The PDK used here is ASAP7 with modified .lib files: the timing, capacitance and power values were changed, while the .lef, .gds and wire RC files are unchanged. All results below are for the modified .lib, and differ from what the original PDK gives.

--- config.mk ---
export PLATFORM = asap7
export DESIGN_NAME = axi_lite_cfg_slave
export DESIGN_NICKNAME = d
export VERILOG_FILES = /design/src/rtl/axi_lite_cfg_slave.sv
export SDC_FILE = /design/constraint.sdc
export NUM_CORES = 1
export LEC_CHECK = 0
export BC_NLDM_LIB_FILES = /design/modified/asap7sc7p5t_AO_RVT_FF_nldm_211120.lib /design/modified/asap7sc7p5t_INVBUF_RVT_FF_nldm_220122.lib /design/modified/asap7sc7p5t_OA_RVT_FF_nldm_211120.lib /design/modified/asap7sc7p5t_SIMPLE_RVT_FF_nldm_211120.lib /design/modified/asap7sc7p5t_SEQ_RVT_FF_nldm_220123.lib
export BUFFER_PORTS_ARGS = -buffer_cell BUFx2_ASAP7_75t_R
export CAP_MARGIN = 20
export CORE_AREA = 0.8 0.8 19.6 19.8
export CORNER = BC
export DETAILED_ROUTE_END_ITERATION = 16
export DIE_AREA = 0 0 20.4 20.6
export MAX_ROUTING_LAYER = M5
export SYNTH_ARGS = -nofsm -noshare
export SYNTH_HDL_FRONTEND = slang
export SYNTH_SLANG_ARGS = --single-unit
--- constraint.sdc ---
# times in ps, capacitances in fF
create_clock -name s_axi_aclk -period 150 [get_ports s_axi_aclk]
set_input_delay 7.5 -clock s_axi_aclk [delete_from_list [all_inputs] [get_ports s_axi_aclk]]
set_output_delay 7.5 -clock s_axi_aclk [all_outputs]
set_load 2 [all_outputs]
--- src/rtl/axi_lite_cfg_slave.sv ---
// AXI4-Lite configuration responder for the zyNet control plane.
// Turns register writes into weight/bias load strobes and layer/neuron selects,
// captures the network's classification result, raises a level interrupt and
// owns the network soft reset.
//
// Ports:
//   s_axi_aclk / s_axi_aresetn     clock, asynchronous active-low reset
//   s_axi_aw* / s_axi_w* / s_axi_b*  write address, data and response channels
//   s_axi_ar* / s_axi_r*           read address and data channels
//   weight_value / weight_valid    last weight written, one-cycle load strobe
//   bias_value / bias_valid        last bias written, one-cycle load strobe
//   layer_number / neuron_number   layer and neuron select registers
//   soft_reset                     active-high network reset (set out of reset)
//   result_value / result_valid    classification result from the network
//   intr                           level interrupt, result pending
module axi_lite_cfg_slave #(
    parameter int unsigned C_S_AXI_DATA_WIDTH = 32,
    parameter int unsigned C_S_AXI_ADDR_WIDTH = 5,
    parameter int unsigned dataWidth          = 16
) (
    input  logic                            s_axi_aclk,
    input  logic                            s_axi_aresetn,
    input  logic [C_S_AXI_ADDR_WIDTH-1:0]   s_axi_awaddr,
    input  logic [2:0]                      s_axi_awprot,
    input  logic                            s_axi_awvalid,
    output logic                            s_axi_awready,
    input  logic [C_S_AXI_DATA_WIDTH-1:0]   s_axi_wdata,
    input  logic [C_S_AXI_DATA_WIDTH/8-1:0] s_axi_wstrb,
    input  logic                            s_axi_wvalid,
    output logic                            s_axi_wready,
    output logic [1:0]                      s_axi_bresp,
    output logic                            s_axi_bvalid,
    input  logic                            s_axi_bready,
    input  logic [C_S_AXI_ADDR_WIDTH-1:0]   s_axi_araddr,
    input  logic [2:0]                      s_axi_arprot,
    input  logic                            s_axi_arvalid,
    output logic                            s_axi_arready,
    output logic [C_S_AXI_DATA_WIDTH-1:0]   s_axi_rdata,
    output logic [1:0]                      s_axi_rresp,
    output logic                            s_axi_rvalid,
    input  logic                            s_axi_rready,
    output logic [dataWidth-1:0]            weight_value,
    output logic                            weight_valid,
    output logic [dataWidth-1:0]            bias_value,
    output logic                            bias_valid,
    output logic [C_S_AXI_DATA_WIDTH-1:0]   layer_number,
    output logic [C_S_AXI_DATA_WIDTH-1:0]   neuron_number,
    output logic                            soft_reset,
    input  logic [dataWidth-1:0]            result_value,
    input  logic                            result_valid,
    output logic                            intr
);

    localparam int unsigned DW     = C_S_AXI_DATA_WIDTH;
    localparam int unsigned STRB_W = C_S_AXI_DATA_WIDTH / 8;

    // Word index = addr[4:2]
    localparam logic [2:0] REG_WEIGHT   = 3'd0;
    localparam logic [2:0] REG_BIAS     = 3'd1;
    localparam logic [2:0] REG_RESULT   = 3'd2;
    localparam logic [2:0] REG_LAYER    = 3'd3;
    localparam logic [2:0] REG_NEURON   = 3'd4;
    localparam logic [2:0] REG_STATUS   = 3'd5;
    localparam logic [2:0] REG_SOFT_RST = 3'd7;

    logic [dataWidth-1:0] result_reg;
    logic                 wr_en_c;
    logic                 rd_en_c;
    logic [2:0]           wr_idx_c;
    logic [2:0]           rd_idx_c;
    logic                 capture_c;
    logic                 soft_clear_c;
    logic                 result_rd_c;
    logic [DW-1:0]        rd_mux_c;
    logic                 unused_c;

    assign s_axi_bresp = 2'b00;
    assign s_axi_rresp = 2'b00;

    // Protection and byte-offset address bits carry no meaning here
    assign unused_c = ^{s_axi_awprot, s_axi_arprot, s_axi_awaddr[1:0], s_axi_araddr[1:0]};

    // Handshake cycles: ready pulses only while both sides still present valid
    assign wr_en_c      = s_axi_awready && s_axi_awvalid && s_axi_wready && s_axi_wvalid;
    assign rd_en_c      = s_axi_arready && s_axi_arvalid;
    assign wr_idx_c     = s_axi_awaddr[4:2];
    assign rd_idx_c     = s_axi_araddr[4:2];
    assign capture_c    = result_valid && !soft_reset;
    assign soft_clear_c = wr_en_c && (wr_idx_c == REG_SOFT_RST) && s_axi_wdata[0];
    assign result_rd_c  = rd_en_c && (rd_idx_c == REG_RESULT);

    // Byte-strobed merge of write data into an existing register value
    function automatic logic [DW-1:0] apply_strb(input logic [DW-1:0] cur,
                                                 input logic [DW-1:0] wd,
                                                 input logic [STRB_W-1:0] st);
        logic [DW-1:0] r;
        r = cur;
        for (int i = 0; i < int'(STRB_W); i++) begin
            if (st[i]) r[8*i +: 8] = wd[8*i +: 8];
        end
        return r;
    endfunction

    // Read data selection, sampled into rdata on the read accept cycle
    always_comb begin
        rd_mux_c = '0;
        case (rd_idx_c)
            REG_RESULT:   rd_mux_c = DW'(result_reg);
            REG_LAYER:    rd_mux_c = layer_number;
            REG_NEURON:   rd_mux_c = neuron_number;
            REG_STATUS:   rd_mux_c = DW'({soft_reset, intr});
            REG_SOFT_RST: rd_mux_c = DW'(soft_reset);
            default:      rd_mux_c = '0;
        endcase
    end

    // Write channel and write-side registers
    always_ff @(posedge s_axi_aclk or negedge s_axi_aresetn) begin
        if (!s_axi_aresetn) begin
            s_axi_awready <= 1'b0;
            s_axi_wready  <= 1'b0;
            s_axi_bvalid  <= 1'b0;
            weight_value  <= '0;
            weight_valid  <= 1'b0;
            bias_value    <= '0;
            bias_valid    <= 1'b0;
            layer_number  <= '0;
            neuron_number <= '0;
        end else begin
            s_axi_awready <= s_axi_awvalid && s_axi_wvalid && !s_axi_bvalid && !s_axi_awready;
            s_axi_wready  <= s_axi_awvalid && s_axi_wvalid && !s_axi_bvalid && !s_axi_awready;
            weight_valid  <= 1'b0;
            bias_valid    <= 1'b0;
            if (wr_en_c) begin
                s_axi_bvalid <= 1'b1;
                case (wr_idx_c)
                    REG_WEIGHT: begin
                        weight_value <= s_axi_wdata[dataWidth-1:0];
                        weight_valid <= 1'b1;
                    end
                    REG_BIAS: begin
                        bias_value <= s_axi_wdata[dataWidth-1:0];
                        bias_valid <= 1'b1;
                    end
                    REG_LAYER:  layer_number  <= apply_strb(layer_number, s_axi_wdata, s_axi_wstrb);
                    REG_NEURON: neuron_number <= apply_strb(neuron_number, s_axi_wdata, s_axi_wstrb);
                    default: ;
                endcase
            end else if (s_axi_bvalid && s_axi_bready) begin
                s_axi_bvalid <= 1'b0;
            end
        end
    end

    // Result capture, interrupt and soft reset; soft-reset clear beats capture,
    // capture beats the clear-on-read of RESULT
    always_ff @(posedge s_axi_aclk or negedge s_axi_aresetn) begin
        if (!s_axi_aresetn) begin
            result_reg <= '0;
            intr       <= 1'b0;
            soft_reset <= 1'b1;
        end else begin
            if (capture_c) result_reg <= result_value;
            if (soft_clear_c)     intr <= 1'b0;
            else if (capture_c)   intr <= 1'b1;
            else if (result_rd_c) intr <= 1'b0;
            if (wr_en_c && (wr_idx_c == REG_SOFT_RST)) soft_reset <= s_axi_wdata[0];
        end
    end

    // Read channel
    always_ff @(posedge s_axi_aclk or negedge s_axi_aresetn) begin
        if (!s_axi_aresetn) begin
            s_axi_arready <= 1'b0;
            s_axi_rvalid  <= 1'b0;
            s_axi_rdata   <= '0;
        end else begin
            s_axi_arready <= s_axi_arvalid && !s_axi_rvalid && !s_axi_arready;
            if (rd_en_c) begin
                s_axi_rvalid <= 1'b1;
                s_axi_rdata  <= rd_mux_c;
            end else if (s_axi_rvalid && s_axi_rready) begin
                s_axi_rvalid <= 1'b0;
            end
        end
    end

endmodule

--- asap7_excerpts/config.mk ---
# From asap7/config.mk (excerpt)
# A value set with ?= is a default, which the design's own settings replace.
export DONT_USE_CELLS          = *x1p*_ASAP7* *xp*_ASAP7*
export DONT_USE_CELLS          += SDF* ICG*
export IO_PLACER_H             ?= M4
export IO_PLACER_V             ?= M5
export MIN_ROUTING_LAYER       ?= M2
export MIN_CLK_ROUTING_LAYER   ?= M4
export MAX_ROUTING_LAYER       ?= M7
--- asap7_excerpts/tech.lef ---
# From asap7/lef/asap7_tech_1x_201209.lef (excerpt)
LAYER M2
  TYPE ROUTING ;
  DIRECTION HORIZONTAL ;
  WIDTH 0.018 ;
  PITCH 0.045 0.036 ;
END M2
LAYER M3
  TYPE ROUTING ;
  DIRECTION VERTICAL ;
  PITCH 0.036 ;
  WIDTH 0.018 ;
END M3
LAYER M4
  TYPE ROUTING ;
  DIRECTION HORIZONTAL ;
  PITCH 0.048 ;
  WIDTH 0.024 ;
END M4
LAYER M5
  TYPE ROUTING ;
  DIRECTION VERTICAL ;
  PITCH 0.048 ;
  WIDTH 0.024 ;
END M5
LAYER M6
  TYPE ROUTING ;
  DIRECTION HORIZONTAL ;
  PITCH 0.064 ;
  WIDTH 0.032 ;
END M6
LAYER M7
  TYPE ROUTING ;
  DIRECTION VERTICAL ;
  PITCH 0.064 ;
  WIDTH 0.032 ;
  TYPE ROUTING ;
  DIRECTION VERTICAL ;
END M7
# From asap7/lef/asap7sc7p5t_28_R_1x_220121a.lef (excerpt)
SITE asap7sc7p5t
  CLASS CORE ;
  SIZE 0.054 BY 0.270 ;
END asap7sc7p5t
--- asap7_excerpts/setRC.tcl ---
# From asap7/setRC.tcl (excerpt)
# Resistance in kohm and capacitance in fF, per um of wire. Final timing uses extracted values instead.
set_layer_rc -layer M2 -resistance 4.62311E-02 -capacitance 1.84542E-01
set_layer_rc -layer M3 -resistance 3.63251E-02 -capacitance 1.53955E-01
set_layer_rc -layer M4 -resistance 2.03083E-02 -capacitance 1.89434E-01
set_layer_rc -layer M5 -resistance 1.93005E-02 -capacitance 1.71593E-01
set_layer_rc -layer M6 -resistance 1.18619E-02 -capacitance 1.76146E-01
set_layer_rc -layer M7 -resistance 1.25311E-02 -capacitance 1.47030E-01
set_wire_rc -signal -resistance 3.23151E-02 -capacitance 1.73323E-01
set_wire_rc -clock -resistance 5.13971E-02 -capacitance 1.44549E-01
--- asap7_excerpts/modified/cells.lib ---
/* modified .lib (not the original values) */
/* An excerpt, not the whole library; the values are the modified ones that the flow read. It holds,
   for a selection of cell families, the type with the most total area after synthesis of run 1. It
   also covers part of the worst setup path after synthesis of run 1. Some of that path's arcs have
   their delay table, with only the index points near the path's slews and loads. Of an arc's
   conditions, only those that set its delay on the path are kept. Further tables are examples, with
   their first few index points only. All files have the units and conditions of the first. Other
   cells, attributes and tables are omitted. */
/* /design/modified/asap7sc7p5t_AO_RVT_FF_nldm_211120.lib (modified) */
library (asap7sc7p5t_AO_RVT_FF_nldm_211120) {
  delay_model : table_lookup;
  capacitive_load_unit (1,ff);
  leakage_power_unit : "1pW";
  time_unit : "1ps";
  voltage_unit : "1V";
  nom_voltage : 0.77;
  lu_table_template (delay_template_7x7_x1) {
    variable_1 : input_net_transition;
    variable_2 : total_output_net_capacitance;
  }
  cell (AO21x1_ASAP7_75t_R) {
    area : 0.08748;
    leakage_power () {
      value : 99.2383;
    }
    pin (Y) {
      direction : output;
      function : "(A1 * A2) + (B)";
      max_capacitance : 46.08;
      timing () {
        related_pin : "A1";
        timing_sense : positive_unate;
        timing_type : combinational;
        cell_rise (delay_template_7x7_x1) {
          index_1 ("5, 10, 20");
          index_2 ("0.72, 1.44");
          values ( \
            "15.2588, 18.0737", \
            "16.3453, 19.1648", \
            "18.1442, 21.0153" \
          );
        }
      }
    }
    pin (A1) {
      direction : input;
      capacitance : 0.713009;
      rise_capacitance : 0.713009;
      fall_capacitance : 0.703337;
    }
    pin (A2) {
      direction : input;
      capacitance : 0.729299;
      rise_capacitance : 0.729299;
      fall_capacitance : 0.729101;
    }
    pin (B) {
      direction : input;
      capacitance : 0.729632;
      rise_capacitance : 0.720841;
      fall_capacitance : 0.729632;
    }
  }
}
/* /design/modified/asap7sc7p5t_INVBUF_RVT_FF_nldm_220122.lib (modified) */
library (asap7sc7p5t_INVBUF_RVT_FF_nldm_211120) {
  lu_table_template (delay_template_7x7_x1) {
    variable_1 : input_net_transition;
    variable_2 : total_output_net_capacitance;
  }
  power_lut_template (power_template_7x7_x1) {
    variable_1 : input_transition_time;
    variable_2 : total_output_net_capacitance;
  }
  cell (BUFx2_ASAP7_75t_R) {
    area : 0.0729;
    leakage_power () {
      value : 68.7131;
    }
    pin (Y) {
      direction : output;
      function : "A";
      max_capacitance : 92.16;
      timing () {
        related_pin : "A";
        timing_sense : positive_unate;
        timing_type : combinational;
        cell_fall (delay_template_7x7_x1) {
          index_1 ("10, 20");
          index_2 ("2.88, 5.76, 11.52");
          values ( \
            "12.0716, 14.7219, 19.5798", \
            "14.2656, 16.9178, 21.7462" \
          );
        }
      }
    }
    pin (A) {
      direction : input;
      capacitance : 0.54819;
      rise_capacitance : 0.54819;
      fall_capacitance : 0.547871;
    }
  }
  cell (INVx1_ASAP7_75t_R) {
    area : 0.04374;
    leakage_power () {
      value : 19.8959;
    }
    pin (Y) {
      direction : output;
      function : "!A";
      max_capacitance : 46.08;
      timing () {
        related_pin : "A";
        timing_sense : negative_unate;
        timing_type : combinational;
        cell_rise (delay_template_7x7_x1) {
          index_1 ("5, 10, 20");
          index_2 ("0.72, 1.44");
          values ( \
            "3.55216, 4.90282", \
            "4.56302, 6.05296", \
            "5.99357, 7.97267" \
          );
        }
      }
      internal_power () {
        related_pin : "A";
        rise_power (power_template_7x7_x1) {
          index_1 ("5, 10, 20");
          index_2 ("0.72, 1.44, 2.88");
          values ( \
            "0.162359, 0.167214, 0.171199", \
            "0.156323, 0.159246, 0.162204", \
            "0.158432, 0.159573, 0.160526" \
          );
        }
      }
    }
    pin (A) {
      direction : input;
      capacitance : 0.615344;
      rise_capacitance : 0.61531;
      fall_capacitance : 0.615344;
    }
  }
}
/* /design/modified/asap7sc7p5t_OA_RVT_FF_nldm_211120.lib (modified) */
library (asap7sc7p5t_OA_RVT_FF_nldm_211120) {
  lu_table_template (delay_template_7x7_x1) {
    variable_1 : input_net_transition;
    variable_2 : total_output_net_capacitance;
  }
  power_lut_template (power_template_7x7_x1) {
    variable_1 : input_transition_time;
    variable_2 : total_output_net_capacitance;
  }
  cell (OA21x2_ASAP7_75t_R) {
    area : 0.10206;
    leakage_power () {
      value : 66.3001;
    }
    pin (Y) {
      direction : output;
      function : "(A1 * B) + (A2 * B)";
      max_capacitance : 92.16;
      timing () {
        related_pin : "B";
        timing_sense : positive_unate;
        timing_type : combinational;
        when : "(A1 * !A2)";
        cell_rise (delay_template_7x7_x1) {
          index_1 ("5, 10");
          index_2 ("1.44, 2.88");
          values ( \
            "14.923, 17.2698", \
            "15.7676, 18.113" \
          );
        }
      }
      internal_power () {
        related_pin : "B";
        when : "(!A1 * A2)";
        rise_power (power_template_7x7_x1) {
          index_1 ("5, 10, 20");
          index_2 ("1.44, 2.88");
          values ( \
            "0.196779, 0.205885", \
            "0.191432, 0.199934", \
            "0.187122, 0.193206" \
          );
        }
      }
    }
    pin (A1) {
      direction : input;
      capacitance : 0.531787;
      rise_capacitance : 0.524703;
      fall_capacitance : 0.531787;
    }
    pin (A2) {
      direction : input;
      capacitance : 0.557701;
      rise_capacitance : 0.557701;
      fall_capacitance : 0.557642;
    }
    pin (B) {
      direction : input;
      capacitance : 0.547236;
      rise_capacitance : 0.547236;
      fall_capacitance : 0.541157;
    }
  }
}
/* /design/modified/asap7sc7p5t_SIMPLE_RVT_FF_nldm_211120.lib (modified) */
library (asap7sc7p5t_SIMPLE_RVT_FF_nldm_250407) {
  lu_table_template (delay_template_7x7) {
    variable_1 : input_net_transition;
    variable_2 : total_output_net_capacitance;
  }
  cell (AND2x2_ASAP7_75t_R) {
    area : 0.08748;
    cell_leakage_power : 69.456;
    leakage_power () {
      value : 69.456;
    }
    pin (Y) {
      direction : output;
      function : "(A * B)";
      max_capacitance : 92.16;
      timing () {
        related_pin : "A";
        timing_sense : positive_unate;
        timing_type : combinational;
        cell_rise (delay_template_7x7) {
          index_1 ("5, 10");
          index_2 ("1.44, 2.88");
          values ( \
            "10.7017, 12.5341", \
            "11.416, 13.2467" \
          );
        }
      }
    }
    pin (A) {
      direction : input;
      capacitance : 0.475043;
      rise_capacitance : 0.475043;
      fall_capacitance : 0.465558;
    }
    pin (B) {
      direction : input;
      capacitance : 0.484689;
      rise_capacitance : 0.483957;
      fall_capacitance : 0.484689;
    }
  }
  cell (NAND2x1_ASAP7_75t_R) {
    area : 0.08748;
    cell_leakage_power : 78.1344;
    leakage_power () {
      value : 78.1344;
    }
    pin (Y) {
      direction : output;
      function : "(!A) + (!B)";
      max_capacitance : 46.08;
      timing () {
        related_pin : "B";
        timing_sense : negative_unate;
        timing_type : combinational;
        cell_rise (delay_template_7x7) {
          index_1 ("10, 20, 40");
          index_2 ("0.72, 1.44, 2.88");
          values ( \
            "5.61879, 7.1398, 10.0009", \
            "7.23326, 9.2448, 12.4307", \
            "9.59738, 12.2328, 16.4152" \
          );
        }
      }
    }
    pin (A) {
      direction : input;
      capacitance : 1.07898;
      rise_capacitance : 1.07898;
      fall_capacitance : 1.04531;
    }
    pin (B) {
      direction : input;
      capacitance : 1.08055;
      rise_capacitance : 1.07894;
      fall_capacitance : 1.08055;
    }
  }
  cell (NOR2x1_ASAP7_75t_R) {
    area : 0.08748;
    cell_leakage_power : 36.6983;
    leakage_power () {
      value : 36.6983;
    }
    pin (Y) {
      direction : output;
      function : "(!A * !B)";
      max_capacitance : 46.08;
      timing () {
        related_pin : "A";
        timing_sense : negative_unate;
        timing_type : combinational;
        cell_rise (delay_template_7x7) {
          index_1 ("5, 10");
          index_2 ("0.72, 1.44");
          values ( \
            "5.90341, 7.54702", \
            "6.96379, 8.65986" \
          );
        }
      }
    }
    pin (A) {
      direction : input;
      capacitance : 1.14391;
      rise_capacitance : 1.10539;
      fall_capacitance : 1.14391;
    }
    pin (B) {
      direction : input;
      capacitance : 1.1594;
      rise_capacitance : 1.1594;
      fall_capacitance : 1.15734;
    }
  }
  cell (OR3x1_ASAP7_75t_R) {
    area : 0.08748;
    cell_leakage_power : 52.4208;
    leakage_power () {
      value : 52.4208;
    }
    pin (Y) {
      direction : output;
      function : "(A) + (B) + (C)";
      max_capacitance : 46.08;
    }
    pin (A) {
      direction : input;
      capacitance : 0.705991;
      rise_capacitance : 0.705991;
      fall_capacitance : 0.704664;
    }
    pin (B) {
      direction : input;
      capacitance : 0.662242;
      rise_capacitance : 0.649577;
      fall_capacitance : 0.662242;
    }
    pin (C) {
      direction : input;
      capacitance : 0.697969;
      rise_capacitance : 0.683816;
      fall_capacitance : 0.697969;
    }
  }
  cell (OR5x1_ASAP7_75t_R) {
    area : 0.11664;
    pin (Y) {
      direction : output;
      function : "(A) + (B) + (C) + (D) + (E)";
      max_capacitance : 46.08;
      timing () {
        related_pin : "A";
        timing_sense : positive_unate;
        timing_type : combinational;
        cell_fall (delay_template_7x7) {
          index_1 ("5, 10, 20, 40");
          index_2 ("0.72, 1.44, 2.88");
          values ( \
            "29.0387, 32.7599, 38.7935", \
            "30.2096, 33.9323, 39.9587", \
            "33.146, 36.8679, 42.8813", \
            "38.9903, 42.7791, 48.8159" \
          );
        }
      }
    }
    pin (A) {
      direction : input;
      capacitance : 0.612727;
      rise_capacitance : 0.612727;
      fall_capacitance : 0.610671;
    }
    pin (B) {
      direction : input;
      capacitance : 0.564276;
      rise_capacitance : 0.551971;
      fall_capacitance : 0.564276;
    }
    pin (C) {
      direction : input;
      capacitance : 0.562112;
      rise_capacitance : 0.549209;
      fall_capacitance : 0.562112;
    }
    pin (D) {
      direction : input;
      capacitance : 0.56255;
      rise_capacitance : 0.548645;
      fall_capacitance : 0.56255;
    }
    pin (E) {
      direction : input;
      capacitance : 0.606581;
      rise_capacitance : 0.59179;
      fall_capacitance : 0.606581;
    }
  }
  cell (TIEHIx1_ASAP7_75t_R) {
    area : 0.04374;
    cell_leakage_power : 0.484314;
    leakage_power () {
      value : 0.484314;
    }
    pin (H) {
      direction : output;
      function : "1";
    }
  }
}
/* /design/modified/asap7sc7p5t_SEQ_RVT_FF_nldm_220123.lib (modified) */
library (asap7sc7p5t_SEQ_RVT_FF_nldm_220123) {
  lu_table_template (delay_template_7x7) {
    variable_1 : input_net_transition;
    variable_2 : total_output_net_capacitance;
  }
  power_lut_template (passive_power_template_7x1) {
    variable_1 : input_transition_time;
  }
  cell (DFFASRHQNx1_ASAP7_75t_R) {
    area : 0.37908;
    leakage_power () {
      value : 141.097;
    }
    pin (QN) {
      direction : output;
      function : "IQN";
      max_capacitance : 46.08;
      timing () {
        related_pin : "CLK";
        timing_sense : non_unate;
        timing_type : rising_edge;
        cell_fall (delay_template_7x7) {
          index_1 ("5, 10");
          index_2 ("2.88, 5.76, 11.52");
          values ( \
            "32.2621, 38.909, 49.6287", \
            "33.3232, 39.9682, 50.6875" \
          );
        }
      }
    }
    pin (CLK) {
      direction : input;
      capacitance : 0.447805;
      rise_capacitance : 0.447805;
      fall_capacitance : 0.447633;
      internal_power () {
        when : "(!D * !RESETN * !SETN * !QN)";
        rise_power (passive_power_template_7x1) {
          index_1 ("5, 10");
          values ( \
            "0.217425, 0.214279" \
          );
        }
      }
    }
    pin (D) {
      direction : input;
      capacitance : 0.554852;
      rise_capacitance : 0.554852;
      fall_capacitance : 0.552255;
    }
    pin (RESETN) {
      direction : input;
      capacitance : 0.714589;
      rise_capacitance : 0.714589;
      fall_capacitance : 0.71227;
    }
    pin (SETN) {
      direction : input;
      capacitance : 1.03637;
      rise_capacitance : 1.03428;
      fall_capacitance : 1.03637;
    }
    ff (IQN,IQNN) {
      clear : "!SETN";
      clocked_on : "CLK";
      next_state : "!D";
      preset : "!RESETN";
    }
  }
}
Results with the modified .lib:
; ---- Use of the excerpt's cells after synthesis of run 1
[synth_cells_by_type]
columns = cell_type, n, area_um2
row1 = DFFASRHQNx1, 152, 57.620
row2 = OA21x2, 74, 7.552
row3 = INVx1, 147, 6.430
row4 = NAND2x1, 67, 5.861
row5 = AO21x1, 44, 3.849
row6 = AND2x2, 36, 3.149
row7 = BUFx2, 29, 2.114
row8 = NOR2x1, 24, 2.100
row9 = OR3x1, 17, 1.487
row10 = OR5x1, 9, 1.050
row11 = TIEHIx1, 1, 0.044
row12 = other types (18), 110, 12.685
row13 = all cells, 710, 103.941

; ---- Worst setup path after synthesis of run 1, arc by arc
; Ideal clock, no wire load.
[synth_launch]
path_kind = reg-to-reg
launch_clock_arrival_ps = 0.0
[synth_arcs]
columns = cell_type, pins, edge_in_out, input_transition_ps, load_cap_fF, arc_delay_ps
row1 = DFFASRHQNx1, CLK->QN, rise->fall, 0.0, 2.99, 31.5
row2 = BUFx2, A->Y, fall->fall, 18.9, 6.60, 17.4
row3 = OR5x1, A->Y, fall->fall, 13.6, 0.55, 30.4
row4 = BUFx2, A->Y, fall->fall, 12.1, 7.03, 16.3
row5 = BUFx2, A->Y, fall->fall, 14.3, 6.62, 16.4
row6 = NAND2x1, B->Y, fall->rise, 13.6, 0.55, 5.8
row7 = OA21x2, B->Y, rise->rise, 7.9, 0.55, 14.0
[synth_path_end]
t_arrival_ps = 131.6
required_time_ps = 139.9
setup_slack_ps = 8.3

Results with the modified .lib:
==> impl_metrics.csv, run 1 <==
group,metric,value,unit
sta,relSlewSlack,0.7842,
hold_path,hold_path_depth,5,
finish,synthToLayoutAreaGrowth,45.46,%
cts,clk_latency,44,ps
drt,vias,8635,
synthesis,synth_top_area_frac,0.5544,
floorplanning,initial_core_util,0.2935,
synthesis,yosysWarnings,1,
drt,via_per_inst,6.030,
sta,maxSlewViolCount,0,
worst_setup_path,crit_fanout,10,
global_route,grt_max_degree,41,
worst_setup_path,worstSetupPathType,"reg2reg",
global_route,first_global_vias,8307,
synthesis,synth-compound-area-share,0.2054,
finish,final_util,0.4269,
status,violations,"setup timing",
synthesis,synth_comb_area_leader,"compound AO/OA/AOI/OAI gates",
sta,post-route-period-util,1.005,
global_route,grt_pass1_wl,4.382,mm
hold_path,min_to,"neuron_number[10]$_DFFE_PN0P_",
sta,rsz0062_at_grt,"true",
cts,cts_root_buffer,"BUFx4",
sta,max_freq,6631,MHz
synthesis,synth_top_area_cell,"DFFASRHQNx1",
synthesis,ys_top_cells_by_area,"DFFASRHQNx1, OA21x2, INVx1, NAND2x1, AO21x1",
finish,fillers,1854,
worst_setup_path,rrSetupSlack,-0.8,ps
placed_design,dp_slack,2.699,ps
cts,cts_sinks,152,
sta,min_period,150.8,ps
pwr,power,3.998,mW
worst_setup_path,r2r-end,"neuron_number[29]$_DFFE_PN0P_",
drt,first_iter_violations,115,
placed_design,numPortBuffers,202,
floorplanning,design.die.area,420.2,µm²
finish,regArea,57.62,µm²
sta,setup_ws,-0.8041,ps
cts,h-tree-depth,4,
sta,hold_viol_final,0,
drt,routedWlPerCell,2.010,µm
worst_setup_path,crit_slowest_cell,"OR5x1",
cts,cts_tree,"built",
cts,cts_buffers,17,
sta,setup_viol_count_final,2,
worst_setup_path,cp-start-kind,"register",
synthesis,yosys.area_share.simple,0.1401,
floorplanning,core.rowCount,70,
hold_path,hp-start,"s_axi_wdata[10]",
synthesis,yosysUniqueCellTypes,29,
worst_setup_path,worstPathRequired,181,ps
status,status,"finished with violations",
floorplanning,die_x,20.40,µm
pwr,p_leak,66.90,nW
floorplanning,coreArea,354.1,µm²
sta,worst_pin_slew,69.06,ps
cts,clkTransAtPathRegs,14,ps
worst_setup_path,path_cells,"BUFx3 -> OR5x1 -> BUFx6f -> NAND2x2 -> OA21x2 -> BUFx2",
synthesis,yosys.area_share.adder,0,
synthesis,ys_ff_latch,152,
pwr,power_density,26440,mW/mm²
run,maxCapViolations,0,
finish,layout_common_cells,"BUFx2, DFFASRHQNx1, TIEHIx1",
pwr,peakVddDrop,9.492,mV
floorplanning,die-height,20.60,µm
placed_design,dp_hpwl,2.001,mm
drt,drt-total-wl,2.878,mm
synthesis,synthCells,710,
finish,multi_input_area,36.09,µm²
global_route,grt_use_total,0.1093,
worst_setup_path,max_stage_delay,44,ps
placed_design,place_congestion,0.5959,
finish,diodes,0,
worst_setup_path,cp.arrival,182,ps
worst_setup_path,endpoint_kind,"register",
floorplanning,ioPinCount,217,
worst_setup_path,rr_worst_depth,6,
cts,cts_buffer_depth,2,
drt,drc,0,
finish,final_common_cell,"BUFx2",
global_route,overflow,0,
synthesis,synthXorXnorAreaFrac,0,
hold_path,hp-class,"in2reg",
sta,fin_skew,3.876,ps
drt,antenna_left,0,
drt,dr.pass1.iters,4,
worst_setup_path,rr_startpoint,"s_axi_wready$_DFF_PN0_",
synthesis,synth.avg_cell_area,0.1464,µm²
synthesis,synth-seq-area-share,0.5544,
finish,drive_gt1_frac,0.4915,
finish,nNetsFinal,1356,
synthesis,synth_area,103.9,µm²
finish,reg_top3,"layer_number (32), neuron_number (32), s_axi_rdata (32)",
-- synth_stat cells --
cell type and instances:
OA211x2 16, AND4x1 1, INVx3 2, AOI22x1 7, AO21x1 44, OR5x2 2
OAI22x1 6, AOI21x1 16, AO21x2 20, BUFx2 29, AO221x1 3, OR4x1 2
TIELOx1 1, NAND2x1 67, OAI21x1 1, BUFx3 12, DFFASRHQNx1 152, BUFx6f 4
OA21x2 74, AND3x1 2, OR3x1 17, OR2x2 2, AND2x2 36, NOR2x1 24
OR5x1 9, AO32x1 6, TIEHIx1 1, INVx1 147, OA22x2 7
-- power breakdown --
part / switching, mW / internal [mW]
Sequential: 0.157 / 1.02
Combinational: 0.535 / 0.621
Clock: 0.633 / 1.04
Total: 1.33 / 2.67
-- worst max-delay path, delay by kind of cell (launching register included) --
kind            cells  cell delay [ps]
flops               1               29
simple gates        2               51
buf+inv             3               35
compound gates      1               14
-- through the flow --
stage               cells  hold WS [ps]  setup TNS (ps)  cell area, µm²
floorplan             864        -10.30               0           110.7
global placement     1191         12.32               0           128.9
detailed placement   1191         12.59               0           128.9
CTS                  1428        0.4961               0           150.6
global route         1432       0.08563          -12.00           151.2
finish               1432         3.546          -1.043           151.2
-- what timing repair did --
action,CTS,global route
setup endpoints to repair,4,24
pin swaps,0,1
hold buffers,204,0
gates resized for setup,0,7
hold endpoints to repair,161,0
gates cloned,0,2
setup buffers,2,3
-- layer usage --
| metal | global-route usage | wire (µm) | vias up |
|---|---|---|---|
| M1 | - | - | 3240 |
| M4 | 0.02035 | 198 | 164 |
| M3 | 0.1720 | 1438 | 501 |
| M5 | 0.03138 | 148 | 0 |
| M2 | 0.1864 | 1092 | 4730 |
| M6 | - | 0 | 0 |
| M7 | - | 0 | - |
-- logic make-up after synthesis --
family / count (synthesis)
compound gates: 200
other cells: 2
simple gates: 162
buf+inv: 194
flops: 152
-- worst max-delay path by stage --
stage / start / endpoint / slack [ps] / depth (start not counted)
CTS: s_axi_wready$_DFF_PN0_ / layer_number[14]$_DFFE_PN0P_ / 2 / 7
global route: s_axi_wready$_DFF_PN0_ / neuron_number[29]$_DFFE_PN0P_ / -2 / 6
finish: s_axi_wready$_DFF_PN0_ / neuron_number[29]$_DFFE_PN0P_ / -0.8 / 6
floorplan: s_axi_wready$_DFF_PN0_ / layer_number[22]$_DFFE_PN0P_ / 8 / 6
detailed placement: s_axi_wready$_DFF_PN0_ / bias_value[10]$_DFFE_PN0P_ / 3 / 4
global placement: s_axi_wready$_DFF_PN0_ / bias_value[8]$_DFFE_PN0P_ / 5 / 4
-- final cells by class --
| type | count | share of cell area |
|---|---|---|
| Tie cell | 156 | 0.04513 |
| Timing Repair Buffer | 441 | 0.2194 |
| Sequential cell | 152 | 0.3811 |
| Multi-Input combinational cell | 362 | 0.2387 |
| Clock buffer | 21 | 0.03211 |
| Inverter | 149 | 0.04388 |
| Tap cell | 140 | 0.02700 |
| Clock inverter | 10 | 0.01215 |
| Timing Repair inverter | 1 | 0.0005786 |
No activity file was read; power rests on OpenSTA's default activity.
==> run 2, diff against run 1 <==
Settings changed: PLACE_DENSITY from default to 0.5.
Results with the modified .lib:
==> run 2 against run 1 <==
Compared with the run above: the flow now finishes without violations; sequential power hardly changed; setup slack improved by 6.8 ps; die area unchanged; final area fell by 1.3%; clock skew is 1.2 ps higher; hold slack worse by 1.6 ps; maximum frequency up 4.7%; non-clock buffer count fell by 3; power fell by 3.4%; largest cell class unchanged; highest routed layer unchanged.
==> impl_metrics.csv, run 2 (synthesis gave the netlist of run 1 again) <==
group,metric,value,unit
status,status,"completed",
finish,diodes,0,
cts,cts_sinks,152,
drt,wl_m2,1.164,mm
sta,post-route-period-util,0.9598,
cts,cts_buffer_depth,2,
drt,antenna_left,0,
worst_setup_path,worstPathRequired,181,ps
floorplanning,initial_core_util,0.2935,
placed_design,dp_slack,11.16,ps
drt,via_per_inst,6.026,
sta,relSlewSlack,0.7844,
sta,rsz0062_at_grt,"false",
worst_setup_path,rr_worst_depth,6,
pwr,power,3.860,mW
worst_setup_path,cp-start-kind,"register",
pwr,peakVddDrop,10.41,mV
cts,cts_resized,0,
cts,cts_buffers,17,
global_route,overflow,0,
sta,maxSlewViolCount,0,
worst_setup_path,crit_fanout,16,
hold_path,min_to,"s_axi_rdata[1]$_DFFE_PN0P_",
finish,layout_common_cells,"BUFx2, DFFASRHQNx1, TIEHIx1",
hold_path,hp-class,"in2reg",
sta,fin_setup_tns,0,ps
cts,cts_tree,"built",
drt,first_iter_violations,204,
floorplanning,design.die.area,420.2,µm²
sta,fin_skew,5.083,ps
finish,final_common_cell,"BUFx2",
sta,holdWs,1.956,ps
placed_design,numPortBuffers,202,
floorplanning,coreArea,354.1,µm²
finish,reg_top3,"layer_number (32), neuron_number (32), s_axi_rdata (32)",
drt,highest_layer,"M5",
sta,worst_pin_slew,68.99,ps
floorplanning,ioPinCount,217,
cts,clkTransAtPathRegs,8,ps
worst_setup_path,r2r-end,"layer_number[6]$_DFFE_PN0P_",
sta,max_freq,6946,MHz
hold_path,hp-start,"s_axi_araddr[4]",
drt,wl_m3,1.408,mm
finish,drive_gt1_frac,0.4880,
global_route,grt_max_degree,24,
sta,hold_viol_final,0,
floorplanning,core.rowCount,70,
sta,setup_viol_count_final,0,
worst_setup_path,cp.arrival,175,ps
cts,post-cts-setup-buffer-count,0,
floorplanning,die-height,20.60,µm
drt,routedWlPerCell,2.009,µm
drt,dr.pass1.iters,4,
worst_setup_path,rr_startpoint,"s_axi_wready$_DFF_PN0_",
floorplanning,die_x,20.40,µm
sta,min_period,144.0,ps
placed_design,dp_hpwl,2.031,mm
worst_setup_path,endpoint_kind,"register",
run,maxCapViolations,0,
hold_path,hold_path_depth,4,
drt,drc,0,
placed_design,placed_cell_area,129.1,µm²
global_route,first_global_vias,8120,
drt,vias,8611,
worst_setup_path,rrSetupSlack,6,ps
cts,clk_latency,43,ps
global_route,grt_pass1_wl,4.320,mm
finish,final_cell_area,149.3,µm²
global_route,grt_use_total,0.1081,
cts,cts_root_buffer,"BUFx4",
cts,h-tree-depth,4,
placed_design,place_congestion,0.5962,
worst_setup_path,worstSetupPathType,"reg2reg",
pwr,p_leak,65.90,nW
finish,synthToLayoutAreaGrowth,43.64,%
cts,postCtsHoldBufs,203,
drt,dr_wl_m4,194,µm
drt,drt-total-wl,2.871,mm
pwr,power_density,25860,mW/mm²
finish,nNetsFinal,1352,
sta,setup_ws,6.029,ps
[run 2: cell count changes in the layout (fill, tap and decap cells not counted), moves of 3 or more]
cell          previous run  this run
CKINVDCx5p33             4         0
NAND2x2                  3         0
NAND2x1                 64        67
INVx3                    0         3
[run 2: metrics by stage]
| stage | std cells | util |
|---|---|---|
| after floorplan | 864 | - |
| after global placement | 1194 | 0.3645 |
| after detailed placement | 1194 | 0.3645 |
| after CTS | 1429 | 0.4216 |
| after global routing | 1429 | 0.4216 |
| final | 1429 | 0.4216 |
[run 2: where the power goes]
part           switching [mW]  leakage, nW  internal [mW]
Combinational           0.535         48.7          0.617
Clock                   0.574         3.83          0.962
Sequential              0.155         13.4           1.02
[run 2: worst max-delay path by stage]
stage / from / end / slack [ps] / cells after the start
2_1_floorplan: s_axi_wready$_DFF_PN0_ / layer_number[22]$_DFFE_PN0P_ / 8 / 6
3_3_place_gp: s_axi_wready$_DFF_PN0_ / bias_value[6]$_DFFE_PN0P_ / 12 / 4
3_5_place_dp: s_axi_wready$_DFF_PN0_ / bias_value[6]$_DFFE_PN0P_ / 11 / 4
4_1_cts: s_axi_wready$_DFF_PN0_ / neuron_number[4]$_DFFE_PN0P_ / 6 / 6
5_1_grt: s_axi_wready$_DFF_PN0_ / layer_number[2]$_DFFE_PN0P_ / 0.9 / 6
6_report: s_axi_wready$_DFF_PN0_ / layer_number[6]$_DFFE_PN0P_ / 6 / 6
[run 2: critical path, cell delays in order, from the launching register on]
cell and delay (ps):
DFFASRHQNx1 30, BUFx3 15, OR5x1 35, BUFx6f 12
NAND2x1 8, OA21x2 14, BUFx2 9
[run 2: cell type report]
type                    instances  area [µm²]
flip-flops and latches        152       57.62
clock buffers                  25       4.782
repair buffers                438       32.88
tie cells                     156       6.823
fillers                      1962       204.8
multi-input cells             362       35.91
well taps                     140       4.082
clock inverters                 7      0.6269
inverters                     149       6.576
[run 2: metal layers]
| layer | GRT usage | vias up |
|---|---|---|
| M6 | - | 0 |
| M2 | 0.1972 | 4762 |
| M1 | - | 3233 |
| M5 | 0.02385 | 0 |
| M7 | - | - |
| M4 | 0.02101 | 133 |
| M3 | 0.1647 | 483 |
